[src/rtl/alu_sched.sv]
// rtl/alu_sched.sv - two-requester round-robin scheduler for the shared 8-bit ALU
//
// Purpose:
//    Arbitrates between two requesters and latches the winner's operands and opcode.
//    It drives them from registers onto the combinational ALU for SETTLE_CYCLES
//    cycles, samples alu_r, and returns the result as a one-cycle response pulse
//    on the granted requester's port.
//
// Parameters:
//    SETTLE_CYCLES  cycles the ALU inputs are held before alu_r is sampled (1..15)
//
// Optional feature:
//    ALU_SCHED_DIVZERO_EN  when defined, a quotient or remainder with b==0 bypasses
//                          the ALU and responds with resp_r=8'hFF, resp_err=1
//
// Ports:
//    clk, rst                       clock, synchronous active-high reset
//    req0_* / req1_*                request channels (valid/ready, a, b, op, cin)
//    resp0_valid / resp1_valid      one-cycle response pulse per requester
//    resp_r, resp_err               shared result and error flag
//    alu_a, alu_b, alu_op, alu_cin  registered ALU operands
//    alu_r                          ALU result
//    busy                           high whenever the scheduler is not idle

module alu_sched #(
   parameter int unsigned SETTLE_CYCLES = 1
) (
   input  logic       clk,
   input  logic       rst,
   input  logic       req0_valid,
   output logic       req0_ready,
   input  logic [7:0] req0_a,
   input  logic [7:0] req0_b,
   input  logic [2:0] req0_op,
   input  logic       req0_cin,
   input  logic       req1_valid,
   output logic       req1_ready,
   input  logic [7:0] req1_a,
   input  logic [7:0] req1_b,
   input  logic [2:0] req1_op,
   input  logic       req1_cin,
   output logic       resp0_valid,
   output logic       resp1_valid,
   output logic [7:0] resp_r,
   output logic       resp_err,
   output logic [7:0] alu_a,
   output logic [7:0] alu_b,
   output logic [2:0] alu_op,
   output logic       alu_cin,
   input  logic [7:0] alu_r,
   output logic       busy
);

   typedef enum logic [1:0] {
      IDLE = 2'd0,
      EXEC = 2'd1,
      RESP = 2'd2
   } state_t;

   localparam logic [3:0] SETTLE_LD = 4'(SETTLE_CYCLES);

   state_t     state;
   logic       last_grant;
   logic       grant_id;
   logic [3:0] settle_cnt;

   logic       win0;
   logic       win1;
   logic       handshake;
   logic [7:0] cap_a;
   logic [7:0] cap_b;
   logic [2:0] cap_op;
   logic       cap_cin;
   logic       op_illegal;
   logic       op_divzero;

   // A lone requester always wins; under contention the one not served last wins.
   assign win0 = req0_valid & (~req1_valid | last_grant);
   assign win1 = req1_valid & (~req0_valid | ~last_grant);

   assign req0_ready = (state == IDLE) & win0;
   assign req1_ready = (state == IDLE) & win1;
   assign handshake  = (state == IDLE) & (win0 | win1);

   // Payload of the winner; only meaningful when handshake is high.
   assign cap_a   = win1 ? req1_a   : req0_a;
   assign cap_b   = win1 ? req1_b   : req0_b;
   assign cap_op  = win1 ? req1_op  : req0_op;
   assign cap_cin = win1 ? req1_cin : req0_cin;

   assign op_illegal = (cap_op[2:1] == 2'b11);

`ifdef ALU_SCHED_DIVZERO_EN
   assign op_divzero = ((cap_op == 3'd4) | (cap_op == 3'd5)) & (cap_b == 8'h00);
`else
   assign op_divzero = 1'b0;
`endif

   always_ff @(posedge clk) begin
      if (rst) begin
         state       <= IDLE;
         last_grant  <= 1'b1;
         grant_id    <= 1'b0;
         settle_cnt  <= 4'd0;
         resp0_valid <= 1'b0;
         resp1_valid <= 1'b0;
         resp_r      <= 8'h00;
         resp_err    <= 1'b0;
         alu_a       <= 8'h00;
         alu_b       <= 8'h00;
         alu_op      <= 3'd0;
         alu_cin     <= 1'b0;
         busy        <= 1'b0;
      end else begin
         // Response pulses last exactly the one RESP cycle.
         resp0_valid <= 1'b0;
         resp1_valid <= 1'b0;

         case (state)
            IDLE: begin
               if (handshake) begin
                  grant_id   <= win1;
                  last_grant <= win1;
                  busy       <= 1'b1;
                  if (op_illegal || op_divzero) begin
                     // Bypass the ALU entirely; its outputs keep their last values.
                     resp_r      <= op_illegal ? 8'h00 : 8'hFF;
                     resp_err    <= 1'b1;
                     resp0_valid <= ~win1;
                     resp1_valid <= win1;
                     state       <= RESP;
                  end else begin
                     alu_a      <= cap_a;
                     alu_b      <= cap_b;
                     alu_op     <= cap_op;
                     alu_cin    <= cap_cin;
                     settle_cnt <= SETTLE_LD;
                     state      <= EXEC;
                  end
               end
            end

            EXEC: begin
               // The <= guard keeps an out-of-range load of 0 from wrapping forever.
               if (settle_cnt <= 4'd1) begin
                  resp_r      <= alu_r;
                  resp_err    <= 1'b0;
                  resp0_valid <= ~grant_id;
                  resp1_valid <= grant_id;
                  state       <= RESP;
               end else begin
                  settle_cnt <= settle_cnt - 4'd1;
               end
            end

            RESP: begin
               busy  <= 1'b0;
               state <= IDLE;
            end

            default: begin
               busy  <= 1'b0;
               state <= IDLE;
            end
         endcase
      end
   end

endmodule

[config.mk]
export PLATFORM = ihp-sg13g2
export DESIGN_NAME = alu_sched
export DESIGN_NICKNAME = d
export VERILOG_FILES = /design/src/rtl/alu_sched.sv
export SDC_FILE = /design/constraint.sdc
export NUM_CORES = 1
export LEC_CHECK = 0
export BUFFER_PORTS_ARGS = -buffer_cell sg13g2_buf_2
export CAP_MARGIN = 20
export CORE_MARGIN = 20
export CORE_UTILIZATION = 55
export DETAILED_ROUTE_END_ITERATION = 12
export GPL_ROUTABILITY_DRIVEN = 0
export PLACE_DENSITY = 0.85
export SLEW_MARGIN = 20
export SYNTH_ARGS = -nofsm -noshare
export SYNTH_HDL_FRONTEND = slang
export SYNTH_SLANG_ARGS = --single-unit
[constraint.sdc]
create_clock -name clk -period 3.3 [get_ports clk]
set_clock_uncertainty 0.2 [all_clocks]
set_input_delay 0.66 -clock clk [delete_from_list [all_inputs] [get_ports clk]]
set_output_delay 0.66 -clock clk [all_outputs]
set_load 0.02 [all_outputs]
==> results of run 1 <==
routing by layer:
| metal | up-vias | GRT usage [%] | wire length [um] |
|---|---|---|---|
| Metal1 | 1001 | - | - |
| Metal2 | 729 | 20.0 | 4710 |
| Metal3 | 14 | 10.1 | 3130 |
| Metal4 | 0 | 0 | 57 |
| Metal5 | - | 0 | 0 |
placed cells by master (no fill, tap or decap), types with 3 or more instances in the layout:
cell / Yosys / final
a21o_1: 13 / 13
a21oi_1: 8 / 8
a221oi_1: 3 / 3
a22oi_1: 4 / 4
and2_1: 15 / 15
buf_1: 3 / 10
buf_2: 1 / 85
buf_4: 4 / 9
dfrbpq_1: 40 / 40
inv_1: 9 / 9
mux2_1: 19 / 19
nand2_1: 8 / 8
nor2_1: 43 / 43
nor3_1: 13 / 13
nor3_2: 11 / 11
o21ai_1: 5 / 5
tiehi: 1 / 40
cell families after synthesis:
logic type / share of synthesized area [%]
multiplexers: 8.95
buffers and inverters: 4.80
AO/OA/AOI/OAI: 10.4
flip-flops: 50.9
AND/OR/NAND/NOR: 24.8
other: 0.188
synth_stat cells, drive strengths merged:
| cell | number | area, um2 |
|---|---|---|
| a21o | 13 | 165 |
| a21oi | 10 | 102 |
| a221oi | 3 | 43.5 |
| a22oi | 4 | 43.4 |
| and2 | 15 | 136 |
| and3 | 1 | 12.7 |
| and4 | 1 | 14.5 |
| buf | 10 | 136 |
| dfrbpq | 40 | 1960 |
| inv | 9 | 49.0 |
| mux2 | 19 | 345 |
| nand2 | 10 | 79.8 |
| nand2b | 1 | 9.07 |
| nand3 | 2 | 18.1 |
| nor2 | 44 | 323 |
| nor2b | 3 | 34.5 |
| nor3 | 24 | 298 |
| nor4 | 1 | 10.9 |
| o21ai | 5 | 45.4 |
| or2 | 2 | 20.0 |
| tiehi | 1 | 7.26 |
path summary, 6_finish.rpt:
check	from	end	slack (ps)	depth (start not counted)
max	req0_valid	req1_ready	1310	6
min	settle_cnt[3]	settle_cnt[3]	90	2
max reg2reg	state[1]	alu_a[4]	1790	7
min reg2reg	settle_cnt[3]	settle_cnt[3]	90	2
metrics by stage:
stage          hold WS [ps]  power [W]
3_3_place_gp           76.1   0.000974
3_5_place_dp           77.0   0.000981
6_report               89.2    0.00117
5_1_grt                97.7    0.00122
4_1_cts                89.3    0.00118
2_1_floorplan          59.1   0.000902
report_power, final:
part           switching [W]  internal, W
registers          0.0000191     0.000722
clock network       0.000102    0.0000998
logic               0.000130     0.000101
cell type report:
type                            instances  area, um2
Sequential cell                        40       1960
Inverter                                9       49.0
Clock buffer                            9        131
Timing Repair Buffer                   95        844
Fill cell                             330       1660
Multi-Input combinational cell        158       1700
Tie cell                               40        290
sequential cells by signal, indices dropped and copies added (netlist names):
name / count
grant_id: 1
resp_err: 1
last_grant: 1
alu_b: 8
state: 2
busy: 1
alu_a: 8
resp_r: 8
alu_op: 3
resp1_valid: 1
alu_cin: 1
resp0_valid: 1
settle_cnt: 4
critical path: stages:
cell and delay, ps:
buf_2 70, nand2_2 60, and2_1 100, nand2_1 90, inv_1 50, buf_2 100
==> results_tabular.tex, run 1 <==
\begin{tabular}{lr}
\hline
Metric & Value \\
\hline
\multicolumn{2}{l}{\textbf{Status}} \\
\quad Result of the run & finished, final reports clean \\
\multicolumn{2}{l}{\textbf{Floorplan}} \\
\quad Total die area & 0.0153 mm2 \\
\quad Total number of tap cells & 0 \\
\quad Core outline area & 0.00663 mm2 \\
\quad Starting utilization of the core area & 58.1\% \\
\quad Horizontal extent of the die & 124 um \\
\quad Number of placement rows & 21 \\
\quad Y dimension of the die & 124 um \\
\quad IO Pins & 86 \\
\multicolumn{2}{l}{\textbf{STA}} \\
\quad Setup TNS & 0 ps \\
\quad Transition time at the pin with the least slew margin & 220 ps \\
\quad Final-report max-slew violation count & 0 \\
\quad Setup repair after global routing missed its margin & false \\
\quad Min cycle time layout & 1990 ps \\
\quad Setup-failing EPs final & 0 \\
\quad Max Freq & 503 MHz \\
\quad Final Hold Viols & 0 \\
\quad Setup slack of the critical path after layout & 1310 ps \\
\quad Pins over their fanout limit & 0 \\
\quad Relative slew margins & 91.2\% \\
\quad Final worst path period share & 60.3\% \\
\multicolumn{2}{l}{\textbf{Global route}} \\
\quad Wire length of the first global-routing pass & 12300 um \\
\quad Remaining global-route overflow & 0 \\
\quad Initial antenna violation count & 0 \\
\quad Pin count of the biggest net entering global routing & 9 \\
\quad Vias in the first global route & 1884 \\
\quad Overall global routing resource usage & 7.18\% \\
\multicolumn{2}{l}{\textbf{CTS}} \\
\quad Setup fix buffers added after clock tree synthesis & 0 \\
\quad Clock latency reported for the late side of the worst-skew pair & 220 ps \\
\quad Post-CTS sizing & 0 \\
\quad H-tree depth & 3 \\
\quad Total clock buffers created by CTS & 9 \\
\quad Number of hold buffers added after cts & 0 \\
\quad Clock transition at path regs & 40 ps \\
\quad Sink count of the clock tree & 40 \\
\quad Root Buffer Master & buf\_4 \\
\quad Clock tree from TritonCTS & done \\
\quad Clock Path Buffers & 2 \\
\multicolumn{2}{l}{\textbf{Synth}} \\
\quad Syn Std Cell Area & 0.00385 mm2 \\
\quad Synthesis-stage register bit count & 40 \\
\quad Synth Warn \# & 1 \\
\quad Unique masters post-synth & 30 \\
\quad Sequential area share after synthesis & 50.9\% \\
\quad Mean instance size in the synthesized netlist & 17.7 um2 \\
\quad Post-synthesis cell count & 218 \\
\multicolumn{2}{l}{\textbf{Route}} \\
\quad Total detailed-routing wirelength & 7890 um \\
\quad Remaining antenna violation count after routing & 0 \\
\quad Total vias in the final route & 1744 \\
\quad Number of vias per cell after detailed routing & 4.97 \\
\quad Number of DRC violations after detailed routing & 0 \\
\quad DR WL/cell & 22.5 um \\
\quad Drt pass-1 iters & 4 \\
\quad Number of DRC markers in iteration 0 & 67 \\
\multicolumn{2}{l}{\textbf{Placed design}} \\
\quad DP Wirelength & 6610 um \\
\quad Input/output buffers & 85 \\
\quad Standard cell area after detailed placement & 0.00484 mm2 \\
\quad Setup slack at placement & 1290 ps \\
\quad Inst Count DP & 342 \\
\multicolumn{2}{l}{\textbf{Final layout}} \\
\quad Final standard cell count with taps included and fillers excluded & 351 \\
\quad Net total in the final layout & 405 \\
\quad Layout cell share with drive strength beyond 1 & 32.2\% \\
\quad Synth-to-Final Area Change & 29.1\% \\
\quad Fin util & 75.0\% \\
\quad N\_diodes & 0 \\
\quad Post-route standard cell area excluding fillers & 0.00497 mm2 \\
\multicolumn{2}{l}{\textbf{Setup path}} \\
\quad Crit path kind & input port to output pin \\
\quad Category of the worst setup path capture point & output pin \\
\quad Setup crit start kind & input port \\
\quad Arrival time at the worst endpoint & 1130 ps \\
\quad CP Max Fanout & 5 \\
\quad Data required time of the critical path & 2440 ps \\
\multicolumn{2}{l}{\textbf{Worst hold path}} \\
\quad Hold WC Path Type & flop to flop \\
\multicolumn{2}{l}{\textbf{Power and ir drop}} \\
\quad Leakage power summed over all cells & 127 nW \\
\quad Cell Pwr Density & 236 mW/mm2 \\
\quad Worst vdd rail ir drop & 3400 uV \\
\multicolumn{2}{l}{\textbf{Flow run}} \\
\quad Max Cap Violations & 0 \\
\hline
\end{tabular}
Note: power is estimated with default switching activity, not from simulation.
==> inputs of run 2 (changes only) <==
--- a/config.mk
+++ b/config.mk
@@ -8,10 +8,10 @@
 export BUFFER_PORTS_ARGS = -buffer_cell sg13g2_buf_2
 export CAP_MARGIN = 20
 export CORE_MARGIN = 20
-export CORE_UTILIZATION = 55
+export CORE_UTILIZATION = 46
 export DETAILED_ROUTE_END_ITERATION = 12
 export GPL_ROUTABILITY_DRIVEN = 0
-export PLACE_DENSITY = 0.85
+export PLACE_DENSITY = 0.75
 export SLEW_MARGIN = 20
 export SYNTH_ARGS = -nofsm -noshare
 export SYNTH_HDL_FRONTEND = slang
==> constraint.sdc (replaced) <==
create_clock -name clk -period 1.7 [get_ports clk]
set_clock_uncertainty 0.2 [all_clocks]
set_input_delay 0.34 -clock clk [delete_from_list [all_inputs] [get_ports clk]]
set_output_delay 0.34 -clock clk [all_outputs]
set_load 0.02 [all_outputs]
==> results_tabular.tex, run 2 (synthesis gave the netlist of run 1 again) <==
\begin{tabular}{lr}
\hline
Metric & Value \\
\hline
\multicolumn{2}{l}{\textbf{Setup path}} \\
\quad Crit path kind & flop to output pin (was input port to output pin) \\
\quad Setup crit start kind & flop (was input port) \\
\quad Launch point of the worst path & state[1] (was req0\_valid) \\
\quad Buf+Inv Stages, Crit Path & 1 (was 3) \\
\quad Category of the worst setup path capture point & output pin (unchanged) \\
\quad Series of cell instances along the critical path & nor2\_2 -> nand2\_1 -> nor2\_1 -> buf\_2 (was buf\_2 -> nand2\_2 -> and2\_1 -> nand2\_1 -> inv\_1 -> buf\_2) \\
\quad Worst reg2reg startpoint & state[1] (unchanged) \\
\quad CP Max Fanout & 8 (was 5) \\
\quad Arrival time at the worst endpoint & 1050 ps (was 1130 ps) \\
\quad Family of cells with the greatest summed delay on the critical path & simple AND/OR/NAND/NOR gates (unchanged) \\
\quad Data required time of the critical path & 1160 ps (was 2440 ps) \\
\quad Delay of the slowest cell on the worst path & 240 ps (was 100 ps) \\
\quad Library cell contributing the largest single delay on the critical path & dfrbpq\_1 (was and2\_1) \\
\multicolumn{2}{l}{\textbf{Power and ir drop}} \\
\quad Leakage power summed over all cells & 203 nW (was 127 nW) \\
\quad Worst vdd rail ir drop & 3330 uV (was 3400 uV) \\
\quad Cell Pwr Density & 457 mW/mm2 (was 236 mW/mm2) \\
\multicolumn{2}{l}{\textbf{Floorplan}} \\
\quad Total number of tap cells & 0 (unchanged) \\
\quad Y dimension of the die & 132 um (was 124 um) \\
\quad Starting utilization of the core area & 48.6\% (was 58.1\%) \\
\quad Number of placement rows & 23 (was 21) \\
\quad Total die area & 0.0173 mm2 (was 0.0153 mm2) \\
\quad Core outline area & 0.00793 mm2 (was 0.00663 mm2) \\
\quad Horizontal extent of the die & 132 um (was 124 um) \\
\quad IO Pins & 86 (unchanged) \\
\multicolumn{2}{l}{\textbf{STA}} \\
\quad Setup TNS & 0 ps (unchanged) \\
\quad Final-report max-slew violation count & 0 (unchanged) \\
\quad Setup-failing EPs final & 0 (unchanged) \\
\quad Final worst path period share & 93.6\% \\
\quad Final Hold Viols & 0 (unchanged) \\
\quad Setup repair after global routing missed its margin & false (unchanged) \\
\quad Pins over their fanout limit & 0 (unchanged) \\
\quad Final-layout worst hold slack & 66.5 ps (was 89.2 ps) \\
\quad Min cycle time layout & 1590 ps \\
\quad Relative slew margins & 91.3\% (was 91.2\%) \\
\quad Max Freq & 629 MHz \\
\quad Transition time at the pin with the least slew margin & 219 ps (was 220 ps) \\
\multicolumn{2}{l}{\textbf{Final layout}} \\
\quad Top library cells by usage in the layout, fill and taps aside & buf\_2 (85), nor2\_1 (43), dfrbpq\_1 (40), tiehi (40), mux2\_1 (19) (unchanged) \\
\quad Post-route standard cell area excluding fillers & 0.00500 mm2 (was 0.00497 mm2) \\
\quad N\_diodes & 0 (unchanged) \\
\quad Footprint of the flip-flops and latches & 0.00196 mm2 (unchanged) \\
\quad Area of the multi-input gates & 0.00170 mm2 (unchanged) \\
\quad Largest registers & alu\_a (8), alu\_b (8), resp\_r (8) (unchanged) \\
\quad Most common library cell in the layout ignoring fill and taps & buf\_2 (unchanged) \\
\quad Layout cell share with drive strength beyond 1 & 32.2\% (about the same) \\
\quad Synth-to-Final Area Change & 29.9\% (was 29.1\%) \\
\quad Number of inserted filler cells in the final layout & 449 (was 330) \\
\quad Net total in the final layout & 408 (was 405) \\
\multicolumn{2}{l}{\textbf{CTS}} \\
\quad Total clock buffers created by CTS & 9 (unchanged) \\
\quad H-tree depth & 3 (unchanged) \\
\quad Clock Path Buffers & 2 (unchanged) \\
\quad Clock transition at path regs & 40 ps (about the same) \\
\quad Setup fix buffers added after clock tree synthesis & 0 (unchanged) \\
\quad Clock tree from TritonCTS & done (unchanged) \\
\quad Post-CTS sizing & 0 (unchanged) \\
\quad Sink count of the clock tree & 40 (unchanged) \\
\quad Clock latency reported for the late side of the worst-skew pair & 220 ps (about the same) \\
\quad Number of hold buffers added after cts & 0 (unchanged) \\
\quad Root Buffer Master & buf\_4 (unchanged) \\
\multicolumn{2}{l}{\textbf{Global route}} \\
\quad Pin count of the biggest net entering global routing & 9 (unchanged) \\
\quad Remaining global-route overflow & 0 (unchanged) \\
\quad Overall global routing resource usage & 6.60\% (was 7.18\%) \\
\quad Wire length of the first global-routing pass & 12600 um (was 12300 um) \\
\quad Initial antenna violation count & 0 (unchanged) \\
\quad Vias in the first global route & 1939 (was 1884) \\
\multicolumn{2}{l}{\textbf{Placed design}} \\
\quad Input/output buffers & 85 (unchanged) \\
\quad Standard cell area after detailed placement & 0.00487 mm2 (was 0.00484 mm2) \\
\quad DP Wirelength & 6760 um (was 6610 um) \\
\multicolumn{2}{l}{\textbf{Route}} \\
\quad Number of DRC markers in iteration 0 & 50 (was 67) \\
\quad Metal3 WL & 3280 um (was 3130 um) \\
\quad WL Metal2 & 4750 um (was 4710 um) \\
\quad WL Metal4 & 73 um (was 57 um) \\
\quad Total detailed-routing wirelength & 8110 um (was 7890 um) \\
\quad Number of vias per cell after detailed routing & 5.00 (was 4.97) \\
\quad Remaining antenna violation count after routing & 0 (unchanged) \\
\quad Total vias in the final route & 1771 (was 1744) \\
\quad DR WL/cell & 22.9 um (was 22.5 um) \\
\quad Number of DRC violations after detailed routing & 0 (unchanged) \\
\quad Drt pass-1 iters & 4 (unchanged) \\
\multicolumn{2}{l}{\textbf{Flow run}} \\
\quad Max Cap Violations & 0 (unchanged) \\
\multicolumn{2}{l}{\textbf{Worst hold path}} \\
\quad Launch point of the worst hold path & rst (was settle\_cnt[3]) \\
\quad Hold WC Path Type & input port to flop (was flop to flop) \\
\multicolumn{2}{l}{\textbf{Status}} \\
\quad Result of the run & finished, final reports clean (unchanged) \\
\hline
\end{tabular}
run 2: cell types whose count changed in the layout (fill, tap and decap cells not counted):
cell / before / now
buf_1: 10 / 12
buf_4: 9 / 10
run 2: routing by layer:
| metal | global-route usage (%) | part of all wire (%) |
|---|---|---|
| Metal2 | 17.5 | 59 |
| Metal3 | 9.82 | 41 |
| Metal4 | 0 | 0.90 |
| Metal5 | 0 | 0 |
run 2: power breakdown:
group | switching [W] | internal [W]
sequential | 0.0000364 | 0.00140
clock | 0.000199 | 0.000194
combinational | 0.000256 | 0.000200
run 2: area by class of cell:
type | count | area share, %
repair buffers | 98 | 17.4
tie cells | 40 | 5.80
clock buffers | 9 | 2.61
inverters | 9 | 0.979
multi-input cells | 158 | 34.0
flip-flops and latches | 40 | 39.2
run 2: metrics by stage:
step	utilization (%)	total power [W]	std cells	worst slack, ps
after global routing	63.1	0.00239	354	23.9
after floorplan	-	0.00175	257	311
after CTS	63.1	0.00231	354	105
after detailed placement	61.4	0.00191	345	141
after global placement	61.4	0.00190	345	182
final	63.1	0.00229	354	109
run 2: worst paths after layout:
kind	to	cells past startpoint	slack (ps)
worst max-delay path	req0_ready	4	110
worst min register to register	settle_cnt[3]	2	90
worst max register to register	alu_a[0]	6	330
worst min-delay path	resp_err	2	70
==> inputs of run 3 (changes only) <==
--- a/config.mk
+++ b/config.mk
@@ -5,13 +5,14 @@
 export SDC_FILE = /design/constraint.sdc
 export NUM_CORES = 1
 export LEC_CHECK = 0
+export ABC_AREA = 1
 export BUFFER_PORTS_ARGS = -buffer_cell sg13g2_buf_2
 export CAP_MARGIN = 20
 export CORE_MARGIN = 20
-export CORE_UTILIZATION = 46
+export CORE_UTILIZATION = 45
 export DETAILED_ROUTE_END_ITERATION = 12
 export GPL_ROUTABILITY_DRIVEN = 0
-export PLACE_DENSITY = 0.75
+export PLACE_DENSITY = 0.74
 export SLEW_MARGIN = 20
 export SYNTH_ARGS = -nofsm -noshare
 export SYNTH_HDL_FRONTEND = slang
==> results_tabular.tex, run 3 <==
\begin{tabular}{lr}
\hline
Metric & Value \\
\hline
\multicolumn{2}{l}{\textbf{Status}} \\
\quad Result of the run & finished, final reports clean (unchanged) \\
\multicolumn{2}{l}{\textbf{Synth}} \\
\quad Commonest cells in the netlist & a21oi\_1 (52), dfrbpq\_1 (40), nand2\_1 (36) (was nor2\_1 (43), dfrbpq\_1 (40), mux2\_1 (19)) \\
\quad Top cell type by total area after synthesis & dfrbpq\_1 (unchanged) \\
\quad Sequential area share after synthesis & 52.9\% (was 50.9\%) \\
\quad Main synth FF type & dfrbpq\_1 (unchanged) \\
\quad Synth top area cells & dfrbpq\_1 (53\%), a21oi\_1 (13\%), nand2\_1 (7.1\%) (was dfrbpq\_1 (51\%), mux2\_1 (8.9\%), nor2\_1 (8.1\%)) \\
\quad Synthesis-stage register bit count & 40 (unchanged) \\
\quad Post-synthesis cell count & 229 (was 218) \\
\quad Synth top area share & 52.9\% (was 50.9\%) \\
\quad Mean instance size in the synthesized netlist & 16.2 um2 (was 17.7 um2) \\
\quad Cell with the most instances after synthesis & a21oi\_1 (was nor2\_1) \\
\quad Unique masters post-synth & 23 (was 30) \\
\quad Synth Warn \# & 1 (unchanged) \\
\quad Syn Std Cell Area & 0.00370 mm2 (was 0.00385 mm2) \\
\multicolumn{2}{l}{\textbf{STA}} \\
\quad Final-layout worst hold slack & 67.8 ps (was 66.5 ps) \\
\quad Transition time at the pin with the least slew margin & 182 ps (was 219 ps) \\
\quad Final Hold Viols & 0 (unchanged) \\
\quad Final worst path period share & 85.1\% (was 93.6\%) \\
\quad Final-report max-slew violation count & 0 (unchanged) \\
\quad Setup TNS & 0 ps (unchanged) \\
\quad Max Freq & 692 MHz (was 629 MHz) \\
\quad Relative slew margins & 92.7\% (was 91.3\%) \\
\quad Pins over their fanout limit & 0 (unchanged) \\
\quad Setup repair after global routing missed its margin & false (unchanged) \\
\quad Min cycle time layout & 1450 ps (was 1590 ps) \\
\quad Setup-failing EPs final & 0 (unchanged) \\
\multicolumn{2}{l}{\textbf{Worst hold path}} \\
\quad Hold WC Path Type & input port to flop (unchanged) \\
\multicolumn{2}{l}{\textbf{Floorplan}} \\
\quad IO Pins & 86 (unchanged) \\
\quad Starting utilization of the core area & 47.2\% (was 48.6\%) \\
\quad Y dimension of the die & 131 um (was 132 um) \\
\quad Core outline area & 0.00785 mm2 (was 0.00793 mm2) \\
\quad Horizontal extent of the die & 131 um (was 132 um) \\
\quad Number of placement rows & 23 (unchanged) \\
\quad Total number of tap cells & 0 (unchanged) \\
\quad Total die area & 0.0171 mm2 (was 0.0173 mm2) \\
\multicolumn{2}{l}{\textbf{Final layout}} \\
\quad Number of inserted filler cells in the final layout & 431 (was 449) \\
\quad Net total in the final layout & 425 (was 408) \\
\quad Synth-to-Final Area Change & 30.4\% (was 29.9\%) \\
\quad N\_diodes & 0 (unchanged) \\
\quad Top library cells by usage in the layout, fill and taps aside & buf\_2 (86), a21oi\_1 (52), dfrbpq\_1 (40), tiehi (40), nand2\_1 (36) (was buf\_2 (85), nor2\_1 (43), dfrbpq\_1 (40), tiehi (40), mux2\_1 (19)) \\
\quad Most common library cell in the layout ignoring fill and taps & buf\_2 (unchanged) \\
\quad Layout cell share with drive strength beyond 1 & 29.4\% (was 32.2\%) \\
\quad Largest registers & alu\_a (8), alu\_b (8), resp\_r (8) (unchanged) \\
\multicolumn{2}{l}{\textbf{Power and ir drop}} \\
\quad Switching part of the total power & 24.5\% (was 21.5\%) \\
\quad Leakage power summed over all cells & 214 nW (was 203 nW) \\
\quad Portion of total power attributed to sequential cells & 60.5\% (was 62.9\%) \\
\quad Internal power & 0.00195 W (was 0.00179 W) \\
\quad Part of the power in combinational logic & 24.6\% (was 19.9\%) \\
\quad Cell Pwr Density & 536 mW/mm2 (was 457 mW/mm2) \\
\quad Worst vdd rail ir drop & 7010 uV (was 3330 uV) \\
\quad Portion of total power attributed to the clock network & 14.9\% (was 17.2\%) \\
\quad Switching power summed over all nets & 0.000635 W (was 0.000491 W) \\
\multicolumn{2}{l}{\textbf{Setup path}} \\
\quad Launch point of the worst path & state[0] (was state[1]) \\
\quad R2r setup slk & 310 ps (was 330 ps) \\
\quad Category of the worst setup path capture point & output pin (unchanged) \\
\quad Arrival time at the worst endpoint & 910 ps (was 1050 ps) \\
\quad Delay of the slowest cell on the worst path & 190 ps (was 240 ps) \\
\quad Series of cell instances along the critical path & nor2\_2 -> nand3\_1 -> inv\_1 -> buf\_2 (was nor2\_2 -> nand2\_1 -> nor2\_1 -> buf\_2) \\
\quad Crit Reg-Reg Endpoint & alu\_a[0] (unchanged) \\
\quad CP Max Fanout & 4 (was 8) \\
\quad Setup crit start kind & flop (unchanged) \\
\quad Last element of the critical path & req1\_ready (was req0\_ready) \\
\quad Number of cell instances on the worst register-to-register path & 8 (was 6) \\
\quad Data required time of the critical path & 1160 ps (about the same) \\
\quad Worst reg2reg startpoint & state[0] (was state[1]) \\
\quad Crit path kind & flop to output pin (unchanged) \\
\quad Library cell contributing the largest single delay on the critical path & dfrbpq\_1 (unchanged) \\
\multicolumn{2}{l}{\textbf{CTS}} \\
\quad Sink count of the clock tree & 40 (unchanged) \\
\quad Clock tree from TritonCTS & done (unchanged) \\
\quad Setup fix buffers added after clock tree synthesis & 0 (unchanged) \\
\quad Number of hold buffers added after cts & 0 (unchanged) \\
\quad Root Buffer Master & buf\_4 (unchanged) \\
\quad Total clock buffers created by CTS & 9 (unchanged) \\
\quad Post-CTS sizing & 0 (unchanged) \\
\quad Clock transition at path regs & 40 ps (about the same) \\
\quad Clock latency reported for the late side of the worst-skew pair & 220 ps (about the same) \\
\quad Clock Path Buffers & 2 (unchanged) \\
\quad H-tree depth & 3 (unchanged) \\
\multicolumn{2}{l}{\textbf{Route}} \\
\quad Number of DRC markers in iteration 0 & 76 (was 50) \\
\quad DR WL/cell & 20.7 um (was 22.9 um) \\
\quad Total detailed-routing wirelength & 7690 um (was 8110 um) \\
\quad Number of DRC violations after detailed routing & 0 (unchanged) \\
\quad Total vias in the final route & 1802 (was 1771) \\
\quad Drt pass-1 iters & 4 (unchanged) \\
\quad Number of vias per cell after detailed routing & 4.86 (was 5.00) \\
\quad Remaining antenna violation count after routing & 0 (unchanged) \\
\multicolumn{2}{l}{\textbf{Flow run}} \\
\quad Max Cap Violations & 0 (unchanged) \\
\multicolumn{2}{l}{\textbf{Global route}} \\
\quad Remaining global-route overflow & 0 (unchanged) \\
\quad Pin count of the biggest net entering global routing & 9 (unchanged) \\
\quad Initial antenna violation count & 0 (unchanged) \\
\quad Wire length of the first global-routing pass & 11900 um (was 12600 um) \\
\quad Vias in the first global route & 1896 (was 1939) \\
\quad Overall global routing resource usage & 6.30\% (was 6.60\%) \\
\multicolumn{2}{l}{\textbf{Placed design}} \\
\quad Input/output buffers & 85 (unchanged) \\
\quad DP Wirelength & 6560 um (was 6760 um) \\
\hline
\end{tabular}
[run 3: worst max-delay path, delay by kind of cell (launching register included)]
kind	cells	cell delay, ps
simple gates	2	280
buf+inv	2	220
flops	1	190
[run 3: worst min path at each step]
stage / start / to / slack [ps] / cells past startpoint
after floorplan: grant_id / grant_id / 80 / 2
after global placement: resp_err / resp_err / 80 / 2
after detailed placement: resp_err / resp_err / 80 / 2
after CTS: rst / resp_r[5] / 60 / 2
after global routing: rst / resp_r[5] / 50 / 2
final: rst / resp_r[5] / 70 / 2
[run 3: layout make-up]
type,count,area [um2],share of cell area (%)
multi-input cells,163,1450,29.9
repair buffers,107,933,19.3
flip-flops and latches,40,1960,40.6
clock buffers,9,131,2.70
tie cells,40,290,6.01
inverters,12,70.8,1.47
[run 3: cell families (layout without fill, tap and decap cells)]
group	Yosys count	after routing	share of synthesized area (%)
AO/OA/AOI/OAI	77	77	19.3
buffers and inverters	25	128	7.84
flip-flops	40	40	52.9
other	1	40	0.196
AND/OR/NAND/NOR	86	86	19.8
[run 3: layer usage]
layer / global-route usage, % / wire length, um / up-vias / part of all wire (%)
Metal5: 0 / 0 / - / 0
Metal4: 0 / 65 / 0 / 0.85
Metal3: 9.26 / 3110 / 12 / 40
Metal2: 16.9 / 4520 / 751 / 59
Metal1: - / - / 1039 / -
[run 3: power by group through the flow]
stage,combinational [W],sequential (W),clock (W)
finish,0.000635,0.00157,0.000386
global placement,0.000630,0.00158,0
global route,0.000707,0.00158,0.000429
CTS,0.000644,0.00157,0.000399
detailed placement,0.000642,0.00158,0
floorplan,0.000406,0.00164,0
[run 3: metrics by stage]
stage	power (W)	worst slack [ps]	std cells	area, um2	util [%]
3_3_place_gp	0.00221	164	362	4700	59.9
6_report	0.00259	254	371	4830	61.6
5_1_grt	0.00271	177	371	4830	61.6
2_1_floorplan	0.00205	391	268	3990	-
4_1_cts	0.00261	239	371	4830	61.6
3_5_place_dp	0.00222	91.3	362	4700	59.9
